This run uses the ASAP7 PDK with modified .lib files. The gates' delay, capacitance and power values were changed, so the results differ from those of the original ASAP7. The other PDK files (.lef, .gds, wire RC) are unchanged.

[src/rtl/updown_counter_param.sv]
`default_nettype none
// ============================================================================
//  Module   : updown_counter_param
//  Brief    : WIDTH-bit up/down counter, modulo MAX_VAL+1, with enable, load,
//             wrap/saturate mode, terminal-count flag and registered wrap pulse.
//             Optional sticky overflow flag: UPDOWN_COUNTER_OVF_STICKY_EN.
//  Revision : 1.0 - initial release
// ============================================================================
module updown_counter_param #(
    parameter int              WIDTH    = 8,
    parameter longint unsigned MAX_VAL  = (64'd1 << WIDTH) - 64'd1,
    parameter int              SATURATE = 0
) (
    input  logic             clk,
    input  logic             reset,
    input  logic             en,
    input  logic             updown,
    input  logic             load,
    input  logic [WIDTH-1:0] load_val,
    output logic [WIDTH-1:0] count,
    output logic             tc,
    output logic             wrap
`ifdef UPDOWN_COUNTER_OVF_STICKY_EN
    ,
    input  logic             ovf_clr,
    output logic             ovf_sticky
`endif
);

    localparam logic [WIDTH-1:0] C_MAX = WIDTH'(MAX_VAL);
    localparam logic [WIDTH-1:0] C_ONE = WIDTH'(1);
    localparam bit               C_SAT = (SATURATE != 0);

    logic [WIDTH-1:0] count_q, count_d;
    logic             wrap_q, wrap_d;
    logic             w_at_max, w_at_zero, w_hit;

    assign w_at_max  = (count_q == C_MAX);
    assign w_at_zero = (count_q == '0);
    assign w_hit     = en & ~load & (updown ? w_at_max : w_at_zero);

    // Reset masks tc so it never announces a wrap that reset will suppress.
    assign tc    = ~reset & w_hit;
    assign count = count_q;
    assign wrap  = wrap_q;

    always_comb begin
        count_d = count_q;
        wrap_d  = 1'b0;
        if (load) begin
            count_d = (load_val > C_MAX) ? C_MAX : load_val;
        end else if (en) begin
            if (updown) begin
                if (w_at_max) begin
                    wrap_d = 1'b1;
                    if (!C_SAT) count_d = '0;
                end else begin
                    count_d = count_q + C_ONE;
                end
            end else begin
                if (w_at_zero) begin
                    wrap_d = 1'b1;
                    if (!C_SAT) count_d = C_MAX;
                end else begin
                    count_d = count_q - C_ONE;
                end
            end
        end
    end

    always_ff @(posedge clk) begin
        if (reset) begin
            count_q <= '0;
            wrap_q  <= 1'b0;
        end else begin
            count_q <= count_d;
            wrap_q  <= wrap_d;
        end
    end

`ifdef UPDOWN_COUNTER_OVF_STICKY_EN
    logic ovf_q, ovf_d;

    // A wrap registered on the same edge as a clear keeps the flag set.
    assign ovf_d      = wrap_d | (ovf_q & ~ovf_clr);
    assign ovf_sticky = ovf_q;

    always_ff @(posedge clk) begin
        if (reset) ovf_q <= 1'b0;
        else       ovf_q <= ovf_d;
    end
`endif

endmodule
`default_nettype wire

[config.mk]
export PLATFORM = asap7
export DESIGN_NAME = updown_counter_param
export DESIGN_NICKNAME = d
export VERILOG_FILES = /design/src/rtl/updown_counter_param.sv
export SDC_FILE = /design/constraint.sdc
export NUM_CORES = 1
export LEC_CHECK = 0
export ABC_CLOCK_PERIOD_IN_PS = 430
export BC_NLDM_LIB_FILES = /design/modified/asap7sc7p5t_AO_RVT_FF_nldm_211120.lib /design/modified/asap7sc7p5t_INVBUF_RVT_FF_nldm_220122.lib /design/modified/asap7sc7p5t_OA_RVT_FF_nldm_211120.lib /design/modified/asap7sc7p5t_SIMPLE_RVT_FF_nldm_211120.lib /design/modified/asap7sc7p5t_SEQ_RVT_FF_nldm_220123.lib
export BUFFER_PORTS_ARGS = -buffer_cell BUFx4_ASAP7_75t_R
export CAP_MARGIN = 20
export CORE_ASPECT_RATIO = 1.1
export CORE_MARGIN = 1.2
export CORE_UTILIZATION = 56
export CORNER = BC
export DETAILED_ROUTE_END_ITERATION = 12
export PLACE_DENSITY = 0.9
export SYNTH_ARGS = -nofsm -noshare
export SYNTH_HDL_FRONTEND = slang
export SYNTH_SLANG_ARGS = --single-unit
export TNS_END_PERCENT = 5
[constraint.sdc]
# times in ps, capacitances in fF
create_clock -name clk -period 430 [get_ports clk]
set_clock_uncertainty 15 [all_clocks]
set_input_delay 43 -clock clk [delete_from_list [all_inputs] [get_ports clk]]
set_output_delay 43 -clock clk [all_outputs]
set_load 0.5 [all_outputs]
[asap7_excerpts/config.mk]
# From asap7/config.mk (excerpt)
# A value set with ?= is a default, which the design's own settings replace.
export DONT_USE_CELLS          = *x1p*_ASAP7* *xp*_ASAP7*
export DONT_USE_CELLS          += SDF* ICG*
export IO_PLACER_H             ?= M4
export IO_PLACER_V             ?= M5
export MIN_ROUTING_LAYER       ?= M2
export MIN_CLK_ROUTING_LAYER   ?= M4
export MAX_ROUTING_LAYER       ?= M7
[asap7_excerpts/tech.lef]
# From asap7/lef/asap7_tech_1x_201209.lef (excerpt)
LAYER M2
  TYPE ROUTING ;
  DIRECTION HORIZONTAL ;
  WIDTH 0.018 ;
  PITCH 0.045 0.036 ;
END M2
LAYER M3
  TYPE ROUTING ;
  DIRECTION VERTICAL ;
  PITCH 0.036 ;
  WIDTH 0.018 ;
END M3
LAYER M4
  TYPE ROUTING ;
  DIRECTION HORIZONTAL ;
  PITCH 0.048 ;
  WIDTH 0.024 ;
END M4
LAYER M5
  TYPE ROUTING ;
  DIRECTION VERTICAL ;
  PITCH 0.048 ;
  WIDTH 0.024 ;
END M5
LAYER M6
  TYPE ROUTING ;
  DIRECTION HORIZONTAL ;
  PITCH 0.064 ;
  WIDTH 0.032 ;
END M6
LAYER M7
  TYPE ROUTING ;
  DIRECTION VERTICAL ;
  PITCH 0.064 ;
  WIDTH 0.032 ;
  TYPE ROUTING ;
  DIRECTION VERTICAL ;
END M7
# From asap7/lef/asap7sc7p5t_28_R_1x_220121a.lef (excerpt)
SITE asap7sc7p5t
  CLASS CORE ;
  SIZE 0.054 BY 0.270 ;
END asap7sc7p5t
[asap7_excerpts/setRC.tcl]
# From asap7/setRC.tcl (excerpt)
# Resistance in kohm and capacitance in fF, per um of wire. Final timing uses extracted values instead.
set_layer_rc -layer M2 -resistance 4.62311E-02 -capacitance 1.84542E-01
set_layer_rc -layer M3 -resistance 3.63251E-02 -capacitance 1.53955E-01
set_layer_rc -layer M4 -resistance 2.03083E-02 -capacitance 1.89434E-01
set_layer_rc -layer M5 -resistance 1.93005E-02 -capacitance 1.71593E-01
set_layer_rc -layer M6 -resistance 1.18619E-02 -capacitance 1.76146E-01
set_layer_rc -layer M7 -resistance 1.25311E-02 -capacitance 1.47030E-01
set_wire_rc -signal -resistance 3.23151E-02 -capacitance 1.73323E-01
set_wire_rc -clock -resistance 5.13971E-02 -capacitance 1.44549E-01
[asap7_excerpts/modified/cells.lib]
/* modified .lib (not the original values) */
/* An excerpt, not the whole library; the values are the modified ones that the flow read. It holds,
   for a selection of cell families, the type with the most instances after synthesis of the first
   run. It also covers part of the worst setup path after synthesis of the first run. Delay tables
   are given for some arcs of that path, cut to the rows and columns near its slews and loads. Of an
   arc's conditions, only those that set its delay on the path are kept. The other tables are
   samples, cut to their first index points. Units and nominal conditions, the same in each file,
   are given once. Everything else is left out. */
/* /design/modified/asap7sc7p5t_AO_RVT_FF_nldm_211120.lib (modified) */
library (asap7sc7p5t_AO_RVT_FF_nldm_211120) {
  delay_model : table_lookup;
  capacitive_load_unit (1,ff);
  leakage_power_unit : "1pW";
  time_unit : "1ps";
  voltage_unit : "1V";
  nom_voltage : 0.77;
  lu_table_template (delay_template_7x7_x1) {
    variable_1 : input_net_transition;
    variable_2 : total_output_net_capacitance;
  }
  cell (AO21x1_ASAP7_75t_R) {
    area : 0.08748;
    leakage_power () {
      value : 38.5471;
    }
    pin (Y) {
      direction : output;
      function : "(A1 * A2) + (B)";
      max_capacitance : 46.08;
    }
    pin (A1) {
      direction : input;
      capacitance : 0.607608;
    }
    pin (A2) {
      direction : input;
      capacitance : 0.62149;
    }
    pin (B) {
      direction : input;
      capacitance : 0.621774;
    }
  }
  cell (AO32x1_ASAP7_75t_R) {
    area : 0.11664;
    pin (Y) {
      direction : output;
      function : "(A1 * A2 * A3) + (B1 * B2)";
      max_capacitance : 46.08;
      timing () {
        related_pin : "B1";
        timing_sense : positive_unate;
        timing_type : combinational;
        when : "(A1 * A2 * !A3 * B2)";
        cell_rise (delay_template_7x7_x1) {
          index_1 ("10, 20, 40");
          index_2 ("0.72, 1.44, 2.88");
          values ( \
            "25.8357, 29.7475, 36.2979", \
            "29.5982, 33.5029, 40.0482", \
            "35.3734, 39.3703, 46.0894" \
          );
        }
      }
    }
    pin (A1) {
      direction : input;
      capacitance : 0.544814;
    }
    pin (A2) {
      direction : input;
      capacitance : 0.460342;
    }
    pin (A3) {
      direction : input;
      capacitance : 0.507099;
    }
    pin (B1) {
      direction : input;
      capacitance : 0.476191;
    }
    pin (B2) {
      direction : input;
      capacitance : 0.434227;
    }
  }
}
/* /design/modified/asap7sc7p5t_INVBUF_RVT_FF_nldm_220122.lib (modified) */
library (asap7sc7p5t_INVBUF_RVT_FF_nldm_211120) {
  lu_table_template (delay_template_7x7_x1) {
    variable_1 : input_net_transition;
    variable_2 : total_output_net_capacitance;
  }
  cell (BUFx2_ASAP7_75t_R) {
    area : 0.0729;
    leakage_power () {
      value : 41.7497;
    }
    pin (Y) {
      direction : output;
      function : "A";
      max_capacitance : 92.16;
      timing () {
        related_pin : "A";
        timing_sense : positive_unate;
        timing_type : combinational;
        cell_rise (delay_template_7x7_x1) {
          index_1 ("5, 10, 20");
          index_2 ("1.44, 2.88, 5.76");
          values ( \
            "13.7313, 16.206, 20.5942", \
            "15.3813, 17.8496, 22.2405", \
            "18.3052, 20.7582, 25.1379" \
          );
        }
      }
    }
    pin (A) {
      direction : input;
      capacitance : 0.496256;
    }
  }
  cell (INVx1_ASAP7_75t_R) {
    area : 0.04374;
    leakage_power () {
      value : 22.5052;
    }
    pin (Y) {
      direction : output;
      function : "!A";
      max_capacitance : 46.08;
      timing () {
        related_pin : "A";
        timing_sense : negative_unate;
        timing_type : combinational;
        cell_rise (delay_template_7x7_x1) {
          index_1 ("5, 10");
          index_2 ("0.72, 1.44");
          values ( \
            "7.56765, 10.4451", \
            "9.72121, 12.8954" \
          );
        }
      }
    }
    pin (A) {
      direction : input;
      capacitance : 0.587996;
    }
  }
}
/* /design/modified/asap7sc7p5t_OA_RVT_FF_nldm_211120.lib (modified) */
library (asap7sc7p5t_OA_RVT_FF_nldm_211120) {
  lu_table_template (delay_template_7x7_x1) {
    variable_1 : input_net_transition;
    variable_2 : total_output_net_capacitance;
  }
  cell (OAI21x1_ASAP7_75t_R) {
    area : 0.11664;
    leakage_power () {
      value : 40.2928;
    }
    pin (Y) {
      direction : output;
      function : "(!A1 * !A2) + (!B)";
      max_capacitance : 46.08;
      timing () {
        related_pin : "A1";
        timing_sense : negative_unate;
        timing_type : combinational;
        cell_rise (delay_template_7x7_x1) {
          index_1 ("5, 10");
          index_2 ("0.72, 1.44, 2.88");
          values ( \
            "7.01417, 8.77684, 12.1872", \
            "8.39916, 10.1342, 13.555" \
          );
        }
      }
    }
    pin (A1) {
      direction : input;
      capacitance : 1.1029;
    }
    pin (A2) {
      direction : input;
      capacitance : 0.960239;
    }
    pin (B) {
      direction : input;
      capacitance : 1.22721;
    }
  }
}
/* /design/modified/asap7sc7p5t_SIMPLE_RVT_FF_nldm_211120.lib (modified) */
library (asap7sc7p5t_SIMPLE_RVT_FF_nldm_250407) {
  lu_table_template (delay_template_7x7) {
    variable_1 : input_net_transition;
    variable_2 : total_output_net_capacitance;
  }
  power_lut_template (power_template_7x7) {
    variable_1 : input_transition_time;
    variable_2 : total_output_net_capacitance;
  }
  cell (AND2x2_ASAP7_75t_R) {
    area : 0.08748;
    cell_leakage_power : 51.1781;
    leakage_power () {
      value : 51.1781;
    }
    pin (Y) {
      direction : output;
      function : "(A * B)";
      max_capacitance : 92.16;
      internal_power () {
        related_pin : "B";
        rise_power (power_template_7x7) {
          index_1 ("5, 10, 20");
          index_2 ("1.44, 2.88");
          values ( \
            "0.404232, 0.417731", \
            "0.398119, 0.409919", \
            "0.390427, 0.397725" \
          );
        }
      }
    }
    pin (A) {
      direction : input;
      capacitance : 0.441111;
    }
    pin (B) {
      direction : input;
      capacitance : 0.450069;
    }
  }
  cell (AND3x2_ASAP7_75t_R) {
    area : 0.10206;
    pin (Y) {
      direction : output;
      function : "(A * B * C)";
      max_capacitance : 92.16;
      timing () {
        related_pin : "C";
        timing_sense : positive_unate;
        timing_type : combinational;
        cell_rise (delay_template_7x7) {
          index_1 ("10, 20, 40");
          index_2 ("1.44, 2.88");
          values ( \
            "33.197, 37.7052", \
            "35.1645, 39.675", \
            "38.2635, 42.8611" \
          );
        }
      }
    }
    pin (A) {
      direction : input;
      capacitance : 0.510218;
    }
    pin (B) {
      direction : input;
      capacitance : 0.477621;
    }
    pin (C) {
      direction : input;
      capacitance : 0.503504;
    }
  }
  cell (AND4x1_ASAP7_75t_R) {
    area : 0.10206;
    pin (Y) {
      direction : output;
      function : "(A * B * C * D)";
      max_capacitance : 46.08;
      timing () {
        related_pin : "A";
        timing_sense : positive_unate;
        timing_type : combinational;
        cell_rise (delay_template_7x7) {
          index_1 ("10, 20, 40, 80");
          index_2 ("0.72, 1.44");
          values ( \
            "31.0955, 35.5369", \
            "35.086, 39.5072", \
            "40.9135, 45.4181", \
            "49.4623, 53.8965" \
          );
        }
      }
    }
    pin (A) {
      direction : input;
      capacitance : 0.51292;
    }
    pin (B) {
      direction : input;
      capacitance : 0.47881;
    }
    pin (C) {
      direction : input;
      capacitance : 0.477447;
    }
    pin (D) {
      direction : input;
      capacitance : 0.491444;
    }
  }
  cell (AND4x2_ASAP7_75t_R) {
    area : 0.11664;
    pin (Y) {
      direction : output;
      function : "(A * B * C * D)";
      max_capacitance : 92.16;
      timing () {
        related_pin : "D";
        timing_sense : positive_unate;
        timing_type : combinational;
        cell_rise (delay_template_7x7) {
          index_1 ("10, 20");
          index_2 ("1.44, 2.88, 5.76");
          values ( \
            "41.4497, 46.49, 54.6909", \
            "43.0629, 48.0973, 56.2953" \
          );
        }
      }
    }
    pin (A) {
      direction : input;
      capacitance : 0.512341;
    }
    pin (B) {
      direction : input;
      capacitance : 0.478641;
    }
    pin (C) {
      direction : input;
      capacitance : 0.476866;
    }
    pin (D) {
      direction : input;
      capacitance : 0.490696;
    }
  }
  cell (NAND3x1_ASAP7_75t_R) {
    area : 0.16038;
    cell_leakage_power : 75.3225;
    leakage_power () {
      value : 75.3225;
    }
    pin (Y) {
      direction : output;
      function : "(!A) + (!B) + (!C)";
      max_capacitance : 46.08;
      timing () {
        related_pin : "A";
        timing_sense : negative_unate;
        timing_type : combinational;
        cell_rise (delay_template_7x7) {
          index_1 ("5, 10, 20");
          index_2 ("0.72, 1.44");
          values ( \
            "7.3435, 9.56534", \
            "8.99086, 11.1593", \
            "11.5277, 14.2829" \
          );
        }
      }
    }
    pin (A) {
      direction : input;
      capacitance : 1.12234;
    }
    pin (B) {
      direction : input;
      capacitance : 1.09175;
    }
    pin (C) {
      direction : input;
      capacitance : 1.05339;
    }
  }
  cell (NOR2x1_ASAP7_75t_R) {
    area : 0.08748;
    cell_leakage_power : 38.992;
    leakage_power () {
      value : 38.992;
    }
    pin (Y) {
      direction : output;
      function : "(!A * !B)";
      max_capacitance : 46.08;
      timing () {
        related_pin : "A";
        timing_sense : negative_unate;
        timing_type : combinational;
        cell_rise (delay_template_7x7) {
          index_1 ("5, 10");
          index_2 ("0.72, 1.44");
          values ( \
            "6.38392, 8.16131", \
            "7.53061, 9.36473" \
          );
        }
      }
    }
    pin (A) {
      direction : input;
      capacitance : 0.936918;
    }
    pin (B) {
      direction : input;
      capacitance : 0.949603;
    }
  }
  cell (OR3x1_ASAP7_75t_R) {
    area : 0.08748;
    cell_leakage_power : 42.2279;
    leakage_power () {
      value : 42.2279;
    }
    pin (Y) {
      direction : output;
      function : "(A) + (B) + (C)";
      max_capacitance : 46.08;
      timing () {
        related_pin : "A";
        timing_sense : positive_unate;
        timing_type : combinational;
        cell_rise (delay_template_7x7) {
          index_1 ("5, 10");
          index_2 ("0.72, 1.44");
          values ( \
            "14.1795, 17.1339", \
            "16.1769, 19.1351" \
          );
        }
      }
      internal_power () {
        related_pin : "C";
        rise_power (power_template_7x7) {
          index_1 ("5, 10");
          index_2 ("0.72, 1.44");
          values ( \
            "0.186582, 0.192688", \
            "0.181937, 0.186792" \
          );
        }
      }
    }
    pin (A) {
      direction : input;
      capacitance : 0.68638;
    }
    pin (B) {
      direction : input;
      capacitance : 0.643846;
    }
    pin (C) {
      direction : input;
      capacitance : 0.678581;
    }
  }
  cell (XNOR2x2_ASAP7_75t_R) {
    area : 0.16038;
    cell_leakage_power : 67.9206;
    leakage_power () {
      value : 67.9206;
    }
    pin (Y) {
      direction : output;
      function : "(A * B) + (!A * !B)";
      max_capacitance : 92.16;
      timing () {
        related_pin : "A";
        timing_sense : non_unate;
        timing_type : combinational;
        cell_rise (delay_template_7x7) {
          index_1 ("5, 10");
          index_2 ("1.44, 2.88");
          values ( \
            "25.9191, 28.7534", \
            "27.3634, 30.2044" \
          );
        }
      }
    }
    pin (A) {
      direction : input;
      capacitance : 0.995661;
    }
    pin (B) {
      direction : input;
      capacitance : 0.933193;
    }
  }
}
/* /design/modified/asap7sc7p5t_SEQ_RVT_FF_nldm_220123.lib (modified) */
library (asap7sc7p5t_SEQ_RVT_FF_nldm_220123) {
  lu_table_template (delay_template_7x7) {
    variable_1 : input_net_transition;
    variable_2 : total_output_net_capacitance;
  }
  power_lut_template (passive_power_template_7x1) {
    variable_1 : input_transition_time;
  }
  cell (DFFHQNx1_ASAP7_75t_R) {
    area : 0.2916;
    leakage_power () {
      value : 67.8141;
    }
    pin (QN) {
      direction : output;
      function : "IQN";
      max_capacitance : 46.08;
      timing () {
        related_pin : "CLK";
        timing_sense : non_unate;
        timing_type : rising_edge;
        cell_rise (delay_template_7x7) {
          index_1 ("5, 10");
          index_2 ("2.88, 5.76");
          values ( \
            "50.1888, 60.9464", \
            "52.0052, 62.787" \
          );
        }
      }
    }
    pin (CLK) {
      direction : input;
      capacitance : 0.422828;
      internal_power () {
        when : "(!D * !QN)";
        fall_power (passive_power_template_7x1) {
          index_1 ("5, 10");
          values ( \
            "0.445262, 0.441668" \
          );
        }
      }
    }
    pin (D) {
      direction : input;
      capacitance : 0.503293;
    }
    ff (IQN,IQNN) {
      clocked_on : "CLK";
      next_state : "!D";
    }
  }
}
The following results are with the modified .lib, not the original.
Cells and area after synthesis of the first run, for the excerpt's cell types
- cells by type (cell ; count ; total area (um^2)):
    INVx1 ; 15 ; 0.656
    DFFHQNx1 ; 9 ; 2.624
    OR3x1 ; 9 ; 0.787
    AND2x2 ; 8 ; 0.700
    BUFx2 ; 7 ; 0.510
    OAI21x1 ; 5 ; 0.583
    AND4x1 ; 4 ; 0.408
    NOR2x1 ; 4 ; 0.350
    NAND3x1 ; 3 ; 0.481
    AO21x1 ; 3 ; 0.262
    XNOR2x2 ; 2 ; 0.321
    AND4x2 ; 2 ; 0.233
    AO32x1 ; 1 ; 0.117
    AND3x2 ; 1 ; 0.102
    other types (12) ; 29 ; 3.106
    total ; 102 ; 11.241

Cell delays on the worst setup path before layout of the first run
OpenSTA, ideal clock, no wires.
- kind: register -> output
- clock arrival at the launching flip-flop: 0.0 ps
- arc by arc (cell ; timing arc ; transitions ; slew at the input (ps) ; load (fF) ; cell delay (ps) ; arrival at the output (ps)):
    DFFHQNx1 ; CLK->QN ; rise->rise ; 0.0 ; 4.28 ; 53.6 ; 53.6
    AND4x1 ; A->Y ; rise->rise ; 39.8 ; 1.38 ; 45.0 ; 98.6
    AND3x2 ; C->Y ; rise->rise ; 23.1 ; 2.26 ; 38.2 ; 136.8
    AO32x1 ; B1->Y ; rise->rise ; 20.9 ; 0.98 ; 31.3 ; 168.1
    AND4x2 ; D->Y ; rise->rise ; 16.4 ; 0.50 ; 39.2 ; 207.3
- arrival time: 207.3 ps
- required time: 372.0 ps
- slack: 164.7 ps

The following results are with the modified .lib, not the original.
==> results.json, run 1 <==
{
  "outcome": "completed",
  "setup-tns-final_ps": 0,
  "die-area_um2": 47.4,
  "route.vias.total": 1056,
  "totalWireLength_um": 234,
  "final_min_period_over_clock_period_pct": 76.4,
  "postSynthCellCount": 102,
  "layout.cells.most_common": "BUFx4_ASAP7_75t_R",
  "max_freq_mhz": 3040,
  "tritoncts_num_sinks": 9,
  "io_buffer_count": 22,
  "ys.warnings.count": 1,
  "wirelength_per_cell_um": 1.53,
  "cts_hold_repair.buffers": 0,
  "critical_path.max_fanout": 6,
  "floorplan.io_pins": 23,
  "grt_pass1_wl_um": 410,
  "cts-htree-levels": 1,
  "nNetsFinal": 135,
  "antennaDiodeCount": 0,
  "insertion_delay_ps": 30,
  "netlist_area_um2": 11.2,
  "post_route_cells_drive_above_1_share_pct": 38.0,
  "timing.critical_path.buf_inv": 1,
  "p_leak_nw": 4.64,
  "layout_common_cells": "22 x BUFx4_ASAP7_75t_R, 15 x INVx1_ASAP7_75t_R, 9 x OR3x1_ASAP7_75t_R, 9 x DFFHQNx1_ASAP7_75t_R",
  "ctsRootBufferMaster": "BUFx2_ASAP7_75t_R",
  "cts_tree": "done",
  "cts-buffers-inserted": 3,
  "area_growth_pct": 26.3,
  "timing.critical_path.slowest_cell_delay_ps": 60,
  "clock_tree.buffer_depth": 2,
  "grt.total_usage_pct": 6.75,
  "die_h_um": 7.10,
  "tightestPinTransition_ps": 80.4,
  "first_global_vias": 959,
  "final_cell_area_um2": 14.2,
  "worstSetupStartpointType": "flip-flop",
  "peak_ir_drop_on_the_vdd_network_mv": 1.54,
  "place.detailed.hpwl_um": 175,
  "route.m3.wl_um": 114,
  "pwr_density_cell_nw_per_um2": 4550,
  "post_synth.cell_area_avg_um2": 0.110,
  "final.min_clock_period_ps": 329,
  "remaining_design_rule_violation_count": 0,
  "slew_violations": 0,
  "drtAntennaViolNets": 0,
  "design.core.area_um2": 18.2,
  "routed-wl-m4_um": 35,
  "crit_path_end_kind": "output port",
  "yosys.cell_types.count": 26,
  "path_cells": "AND4x1 -> AND3x2 -> AO32x1 -> AND4x2 -> BUFx4",
  "place.gp.congestion": 0.466,
  "setup_violations": 0,
  "initial_core_util_pct": 61.8,
  "max_cap_violations": 0,
  "seq_area_frac_synth_pct": 23.3,
  "cp.arrival_ps": 271,
  "globalRoute.totalOverflow": 0,
  "final_hold_viol_count": 0,
  "critical_path.top_delay_family": "simple AND/OR/NAND/NOR gates",
  "synth_async_sr_flop_share_pct": 0,
  "iteration_0_drc_markers": 24,
  "synth_nets": 115,
  "worstHoldPathType": "in2reg",
  "critical_path.slowest_cell": "DFFHQNx1_ASAP7_75t_R",
  "timing.slew.headroom_pct": 74.9,
  "postCtsSetupRepairBufs": 0,
  "ctsResizeCount": 0,
  "synth_seq_cells": 9,
  "rsz_0062_raised_after_global_routing": "false",
  "largest_net_degree_at_the_start_of_global_routing": 18,
  "dr.pass1.iters": 2,
  "timing_worst_setup_path_type": "reg2out",
  "die_x_um": 6.67,
  "postPlaceCellArea_um2": 13.9,
  "drt-m2-wl_um": 77,
  "worst-endpoint-required_ps": 372,
  "synth-main-ff-cell": "DFFHQNx1_ASAP7_75t_R",
  "row_count": 16,
  "cts.reportedPaths.clkPinSlew_ps": 13,
  "via_per_inst": 6.90
}
worst min-delay path: cells and delay by family:
family | cells | cell delay [ps]
buf+inv | 1 | 21
simple gates | 1 | 6
compound gates | 1 | 18
cells in the mapped netlist, types with 2 or more instances:
cell type             number  area, µm²
NAND2x1_ASAP7_75t_R        2      0.175
XNOR2x2_ASAP7_75t_R        2      0.321
BUFx2_ASAP7_75t_R          7      0.510
OA211x2_ASAP7_75t_R        3      0.350
AND4x1_ASAP7_75t_R         4      0.408
AO21x1_ASAP7_75t_R         3      0.262
OAI21x1_ASAP7_75t_R        5      0.583
NOR2x1_ASAP7_75t_R         4      0.350
AO221x1_ASAP7_75t_R        2      0.292
NAND3x1_ASAP7_75t_R        3      0.481
AND5x1_ASAP7_75t_R         6      0.700
AND2x2_ASAP7_75t_R         8      0.700
DFFHQNx1_ASAP7_75t_R       9       2.62
INVx1_ASAP7_75t_R         15      0.656
AND3x1_ASAP7_75t_R         8      0.700
OR3x1_ASAP7_75t_R          9      0.787
AND4x2_ASAP7_75t_R         2      0.233
OR4x1_ASAP7_75t_R          2      0.204
registers in the layout, summed over array words and instances (netlist names):
| name | count |
|---|---|
| count | 8 |
| wrap | 1 |
final timing paths:
| kind | to | slack (ps) | start | cells after the start |
|---|---|---|---|---|
| hold / removal | count[5] | 30 | reset | 3 |
| setup / recovery | tc | 101 | count[0] | 5 |
| hold reg to reg | count[7] | 55 | count[7] | 3 |
| setup reg to reg | wrap | 183 | count[0] | 4 |
cells by family (layout without fill, tap and decap cells):
kind of cell / after synthesis / after routing / synth area share [%]
and+or+nand+nor: 52 / 52 / 46.3
AOI/OAI and AO/OA: 15 / 15 / 15.2
xor gates and xnor gates: 3 / 3 / 4.28
DFF: 9 / 9 / 23.3
buffers and inverters: 23 / 42 / 10.9
metal layers:
layer	GRT usage [%]	share of wire [%]	vias to the layer above
M3	13.2	49	95
M4	4.22	15	11
M1	-	-	403
M2	14.0	33	547
M5	1.63	3.0	0
M7	0	0	-
M6	0	0	0
stage by stage:
| step | hold WS, ps | utilization [%] | setup slack, ps | instances | power, W |
|---|---|---|---|---|---|
| floorplan | 43.8 | - | 165 | 102 | 0.0000407 |
| global placement | 53.9 | 76.4 | 139 | 149 | 0.0000472 |
| detailed placement | 54.7 | 76.4 | 137 | 149 | 0.0000475 |
| CTS | 29.2 | 78.0 | 102 | 153 | 0.0000642 |
| global route | 29.9 | 78.0 | 94.1 | 153 | 0.0000673 |
| finish | 30.5 | 78.0 | 101 | 153 | 0.0000646 |
area by class of cell:
type                       instances  area, µm²
multi-input combinational         70       7.39
fill                              92       3.99
inverter                          16      0.714
tap                               32      0.933
clock buffer                       4      0.292
timing repair buffer              22       2.25
sequential                         9       2.62
power by group:
| group | internal (W) | switching, W | leakage, nW | total [W] |
|---|---|---|---|---|
| registers | 0.0000210 | 0.00000391 | 0.654 | 0.0000250 |
| logic | 0.0000110 | 0.0000112 | 3.90 | 0.0000222 |
| clock network | 0.00000712 | 0.0000103 | 0.0835 | 0.0000174 |
(Power assumes the default switching activity.)
==> inputs of run 2 (changes only) <==
- ABC_CLOCK_PERIOD_IN_PS: 430 -> 280
- CORE_UTILIZATION: 56 -> 47
- PLACE_DENSITY: 0.9 -> 0.82
- clock period: 430 -> 280 ps (I/O delays scaled with it)
The following results are with the modified .lib, not the original.
==> run 2 against run 1 <==
  * Cell area up 8.0%
  * Utilization decreased by 9.3 points
  * Sequential share of layout area is 1.4 points lower
  * Final cell count rose by 8.5%
  * Hold slack got worse by 15 ps
  * Critical path type unchanged
  * Critical endpoint unchanged
  * Largest power group is now combinational logic
==> results.json, run 2 (synthesis gave the netlist of run 1 again) <==
{
  "initial_core_util_pct": 50.4,
  "timing.slew.headroom_pct": 74.7,
  "drt-m2-wl_um": 84,
  "cts.reportedPaths.clkPinSlew_ps": 15,
  "clock_tree.buffer_depth": 2,
  "pwr-share-seq_pct": 30.3,
  "routed-wl-m4_um": 17,
  "route.vias.total": 1057,
  "post_route_cells_drive_above_1_share_pct": 43.1,
  "clockPowerShare_pct": 33.3,
  "ctsRootBufferMaster": "BUFx2_ASAP7_75t_R",
  "remaining_design_rule_violation_count": 0,
  "outcome": "completed",
  "tightestPinTransition_ps": 81.0,
  "power.total_w": 0.000115,
  "final.min_clock_period_ps": 280,
  "totalWireLength_um": 250,
  "cts-buffers-inserted": 3,
  "slew_violations": 0,
  "power_switching_share_pct": 35.6,
  "critical_path.max_fanout": 2,
  "drtAntennaViolNets": 0,
  "first_global_vias": 1035,
  "grt.total_usage_pct": 6.09,
  "layout_common_cells": "21 x BUFx4_ASAP7_75t_R, 15 x INVx1_ASAP7_75t_R, 9 x OR3x1_ASAP7_75t_R, 9 x DFFHQNx1_ASAP7_75t_R, 9 x BUFx3_ASAP7_75t_R",
  "area_growth_pct": 36.4,
  "io_buffer_count": 22,
  "max_freq_mhz": 3570,
  "globalRoute.totalOverflow": 0,
  "final_hold_viol_count": 0,
  "floorplan.io_pins": 23,
  "worstHoldPathType": "in2reg",
  "die_h_um": 7.53,
  "worst-endpoint-required_ps": 237,
  "largest_register_ffs": 8,
  "power.switching_w": 0.0000410,
  "timing_worst_setup_path_type": "reg2out",
  "final_min_period_over_clock_period_pct": 100,
  "grt_pass1_wl_um": 417,
  "cp.arrival_ps": 237,
  "p_leak_nw": 5.18,
  "wirelength_per_cell_um": 1.51,
  "die_x_um": 7.06,
  "pwr_density_cell_nw_per_um2": 7510,
  "max_cap_violations": 0,
  "cts-htree-levels": 1,
  "iteration_0_drc_markers": 32,
  "worstSetupStartpointType": "flip-flop",
  "via_per_inst": 6.37,
  "antennaDiodeCount": 0,
  "p_int_w": 0.0000742,
  "rsz_0062_raised_after_global_routing": "true",
  "row_count": 18,
  "place.gp.congestion": 0.467,
  "comb_power_share_pct": 36.5,
  "tritoncts_num_sinks": 9,
  "nNetsFinal": 144,
  "peak_ir_drop_on_the_vdd_network_mv": 4.19,
  "share_of_the_core_filled_with_cells_pct": 68.8,
  "place.detailed.hpwl_um": 192,
  "largest_net_degree_at_the_start_of_global_routing": 18,
  "setup_violations": 0,
  "worst_hold_slack_ps": 15.2,
  "die-area_um2": 53.2,
  "cts_hold_repair.buffers": 0,
  "crit_path_end_kind": "output port",
  "insertion_delay_ps": 30,
  "route.m3.wl_um": 133,
  "dr.pass1.iters": 3,
  "layout.cells.most_common": "BUFx4_ASAP7_75t_R",
  "cts_tree": "done",
  "design.core.area_um2": 22.3
}
-- run 2: cell count changes in the layout (fill, tap and decap cells not counted), sizes merged --
cell  before  now
BUF       26   35
-- run 2: power groups by stage --
| stage | clock, W | combinational, W | sequential, W |
|---|---|---|---|
| detailed placement | 0 | 0.0000400 | 0.0000357 |
| finish | 0.0000383 | 0.0000420 | 0.0000349 |
| CTS | 0.0000384 | 0.0000419 | 0.0000349 |
| floorplan | 0 | 0.0000249 | 0.0000376 |
| global placement | 0 | 0.0000396 | 0.0000356 |
| global route | 0.0000401 | 0.0000445 | 0.0000351 |
-- run 2: cell type report --
| class | instances | area [µm²] |
|---|---|---|
| Tap cell | 36 | 1.05 |
| Fill cell | 119 | 6.97 |
| Timing Repair Buffer | 31 | 3.05 |
| Inverter | 16 | 0.714 |
| Clock buffer | 4 | 0.452 |
| Sequential cell | 9 | 2.62 |
| Multi-Input combinational cell | 70 | 7.45 |
-- run 2: final timing paths --
kind                                   from       end  slack (ps)  depth (start not counted)
worst max-delay path               count[1]        tc         0.1                          5
worst min-delay path            load_val[6]  count[6]          15                          4
worst max register to register     count[1]      wrap          61                          4
worst min register to register     count[7]  count[7]          56                          3
-- run 2: timing repair --
action,in CTS,in global routing
endpoints found under the hold margin,0,0
pin swaps,3,1
endpoints found under the setup margin,1,1
setup buffers,3,0
gates resized for setup,2,0
-- run 2: per-stage QoR --
step / area, µm² / setup slack, ps / std cells / TNS [ps]
6_report: 15.3 / 0.107 / 166 / 0
5_1_grt: 15.3 / -6.00 / 166 / -6.00
4_1_cts: 15.3 / 0.524 / 166 / 0
3_5_place_dp: 14.6 / 22.4 / 159 / 0
3_3_place_gp: 14.6 / 24.8 / 159 / 0
2_1_floorplan: 11.2 / 29.7 / 102 / 0
-- run 2: critical path, cell delays in order, from the launching register on --
cell	delay [ps]
DFFHQNx1_ASAP7_75t_R	47
AND4x1_ASAP7_75t_R	39
AND3x2_ASAP7_75t_R	35
AO32x1_ASAP7_75t_R	29
AND4x2_ASAP7_75t_R	41
BUFx4f_ASAP7_75t_R	15
-- run 2: routing by layer --
layer,part of all wire (%),track usage [%]
M2,34,10.6
M3,53,13.5
M6,0,0
M7,0,0
M4,6.8,1.80
M5,5.6,3.69
==> inputs of run 3 (changes only) <==
- BUFFER_PORTS_ARGS: -buffer_cell BUFx4_ASAP7_75t_R -> unset
- CORE_UTILIZATION: 47 -> 55
- DONT_BUFFER_PORTS: unset -> 1
The following results are with the modified .lib, not the original.
==> run 3 against run 2 <==
  * Routed wire length did not move
  * Clock-buffer cell count unchanged
  * Register-to-register slack got worse by 9 ps
  * Flip-flop and latch count stayed put
  * First-iteration DRC count shrank 44%
  * Via count is 6.9% lower
  * Clock power is essentially flat
  * Maximum frequency rose by 2.0%
  * Critical path type unchanged
  * Largest power group is now clock
  * Highest routed layer unchanged
==> results.json, run 3 (synthesis gave the netlist of run 1 again) <==
{
  "outcome": "completed",
  "post_route_cells_drive_above_1_share_pct": 32.4,
  "n_fill_cell": 111,
  "io_buffer_count": 0,
  "grt.total_usage_pct": 6.88,
  "clock_tree.buffer_depth": 2,
  "p_leak_nw": 4.30,
  "path_cells": "AND4x1 -> AND3x2 -> AO32x1 -> AND4x2",
  "route.m3.wl_um": 132,
  "postPlaceCellArea_um2": 12.1,
  "reg2reg_from": "count[2]",
  "globalRoute.totalOverflow": 0,
  "layout_common_cells": "15 x INVx1_ASAP7_75t_R, 10 x BUFx2_ASAP7_75t_R, 9 x OR3x1_ASAP7_75t_R, 9 x DFFHQNx1_ASAP7_75t_R",
  "setup_violations": 0,
  "floorplan.io_pins": 23,
  "timing.slew.headroom_pct": 75.0,
  "worst-endpoint-required_ps": 237,
  "final_cell_area_um2": 13.1,
  "place.gp.congestion": 0.471,
  "tightestPinTransition_ps": 80.0,
  "layout.cells.most_common": "INVx1_ASAP7_75t_R",
  "share_of_the_core_filled_with_cells_pct": 67.0,
  "wirelength_per_cell_um": 1.72,
  "totalWireLength_um": 250,
  "crit_path_end_kind": "output port",
  "insertion_delay_ps": 30,
  "worstSetupStartpointType": "flip-flop",
  "first_global_vias": 943,
  "cp.arrival_ps": 231,
  "max_cap_violations": 0,
  "route.vias.total": 984,
  "slew_violations": 0,
  "worstHoldEndpoint": "count[1]",
  "cts.reportedPaths.clkPinSlew_ps": 14,
  "final.min_clock_period_ps": 274,
  "die_x_um": 6.71,
  "final_min_period_over_clock_period_pct": 98.0,
  "routed-wl-m4_um": 27,
  "max_freq_mhz": 3640,
  "tritoncts_num_sinks": 9,
  "die_h_um": 7.14,
  "cts_tree": "done",
  "timing.critical_path.slowest_cell_delay_ps": 47,
  "iteration_0_drc_markers": 18,
  "dr.pass1.iters": 4,
  "min_from": "load",
  "critical_path.max_fanout": 3,
  "cts-buffers-inserted": 3,
  "initial_core_util_pct": 57.4,
  "die-area_um2": 47.9,
  "multi_input_area_um2": 7.39,
  "ctsRootBufferMaster": "BUFx2_ASAP7_75t_R",
  "cts-htree-levels": 1,
  "timing_worst_setup_path_type": "reg2out",
  "reg2reg_depth": 4,
  "drtAntennaViolNets": 0,
  "pwr_density_cell_nw_per_um2": 7930,
  "row_count": 17,
  "largest_net_degree_at_the_start_of_global_routing": 16,
  "design.core.area_um2": 19.6,
  "critical_path.slowest_cell": "DFFHQNx1_ASAP7_75t_R",
  "drt-m2-wl_um": 75,
  "reg2reg_slack_ps": 52,
  "via_per_inst": 6.79,
  "peak_ir_drop_on_the_vdd_network_mv": 2.70,
  "antennaDiodeCount": 0,
  "remaining_design_rule_violation_count": 0,
  "hold-path-cell-count": 2,
  "regArea_um2": 2.62,
  "largest_register_ffs": 8,
  "nNetsFinal": 125,
  "r2r_end": "wrap",
  "grt_pass1_wl_um": 416,
  "final_hold_viol_count": 0,
  "area_growth_pct": 16.7,
  "place.detailed.hpwl_um": 181,
  "ctsResizeCount": 0,
  "worstHoldPathType": "in2reg"
}
[run 3: through the flow]
step	power [W]	TNS, ps	setup WS [ps]	hold slack (ps)	std cells
6_report	0.000104	0	5.51	4.18	145
5_1_grt	0.000108	-0.288	-0.288	2.80	145
4_1_cts	0.000104	0	6.69	3.10	144
3_5_place_dp	0.0000639	0	41.5	20.3	133
3_3_place_gp	0.0000633	0	44.5	20.2	133
2_1_floorplan	0.0000625	0	29.7	28.8	102
[run 3: per-layer routing]
metal	share of wire [%]	up-vias	track usage, %
M1	-	383	-
M2	30	520	12.8
M3	53	63	15.5
M4	11	18	2.37
M5	5.6	0	2.54
M6	0	0	0
M7	0	-	0
[run 3: worst max-delay path by stage]
stage               end      from  slack, ps
global route         tc  count[1]       -0.3
global placement     tc  count[3]         44
finish               tc  count[2]          6
CTS                  tc  count[2]          7
floorplan            tc  count[0]         30
detailed placement   tc  count[2]         41
[run 3: area by class of cell]
| cell class | count | share of cell area (%) |
|---|---|---|
| Multi-Input combinational cell | 70 | 56.3 |
| Sequential cell | 9 | 20.0 |
| Tap cell | 34 | 7.56 |
| Timing Repair Buffer | 12 | 7.22 |
| Inverter | 16 | 5.44 |
| Clock buffer | 4 | 3.44 |
[run 3: timing repair]
action,CTS,global route
endpoints found under the setup margin,0,1
hold buffers,7,0
endpoints found under the hold margin,7,0
setup buffers,0,1
[run 3: critical path, delay by kind of cell, from the launching register on]
kind               cells  cell delay (ps)
and+or+nand+nor        3              121
DFF                    1               47
AOI/OAI and AO/OA      1               33
[run 3: power by group]
group / switching [W] / internal [W]
Clock: 0.0000163 / 0.0000221
Sequential: 0.00000395 / 0.0000323
Combinational: 0.0000161 / 0.0000133
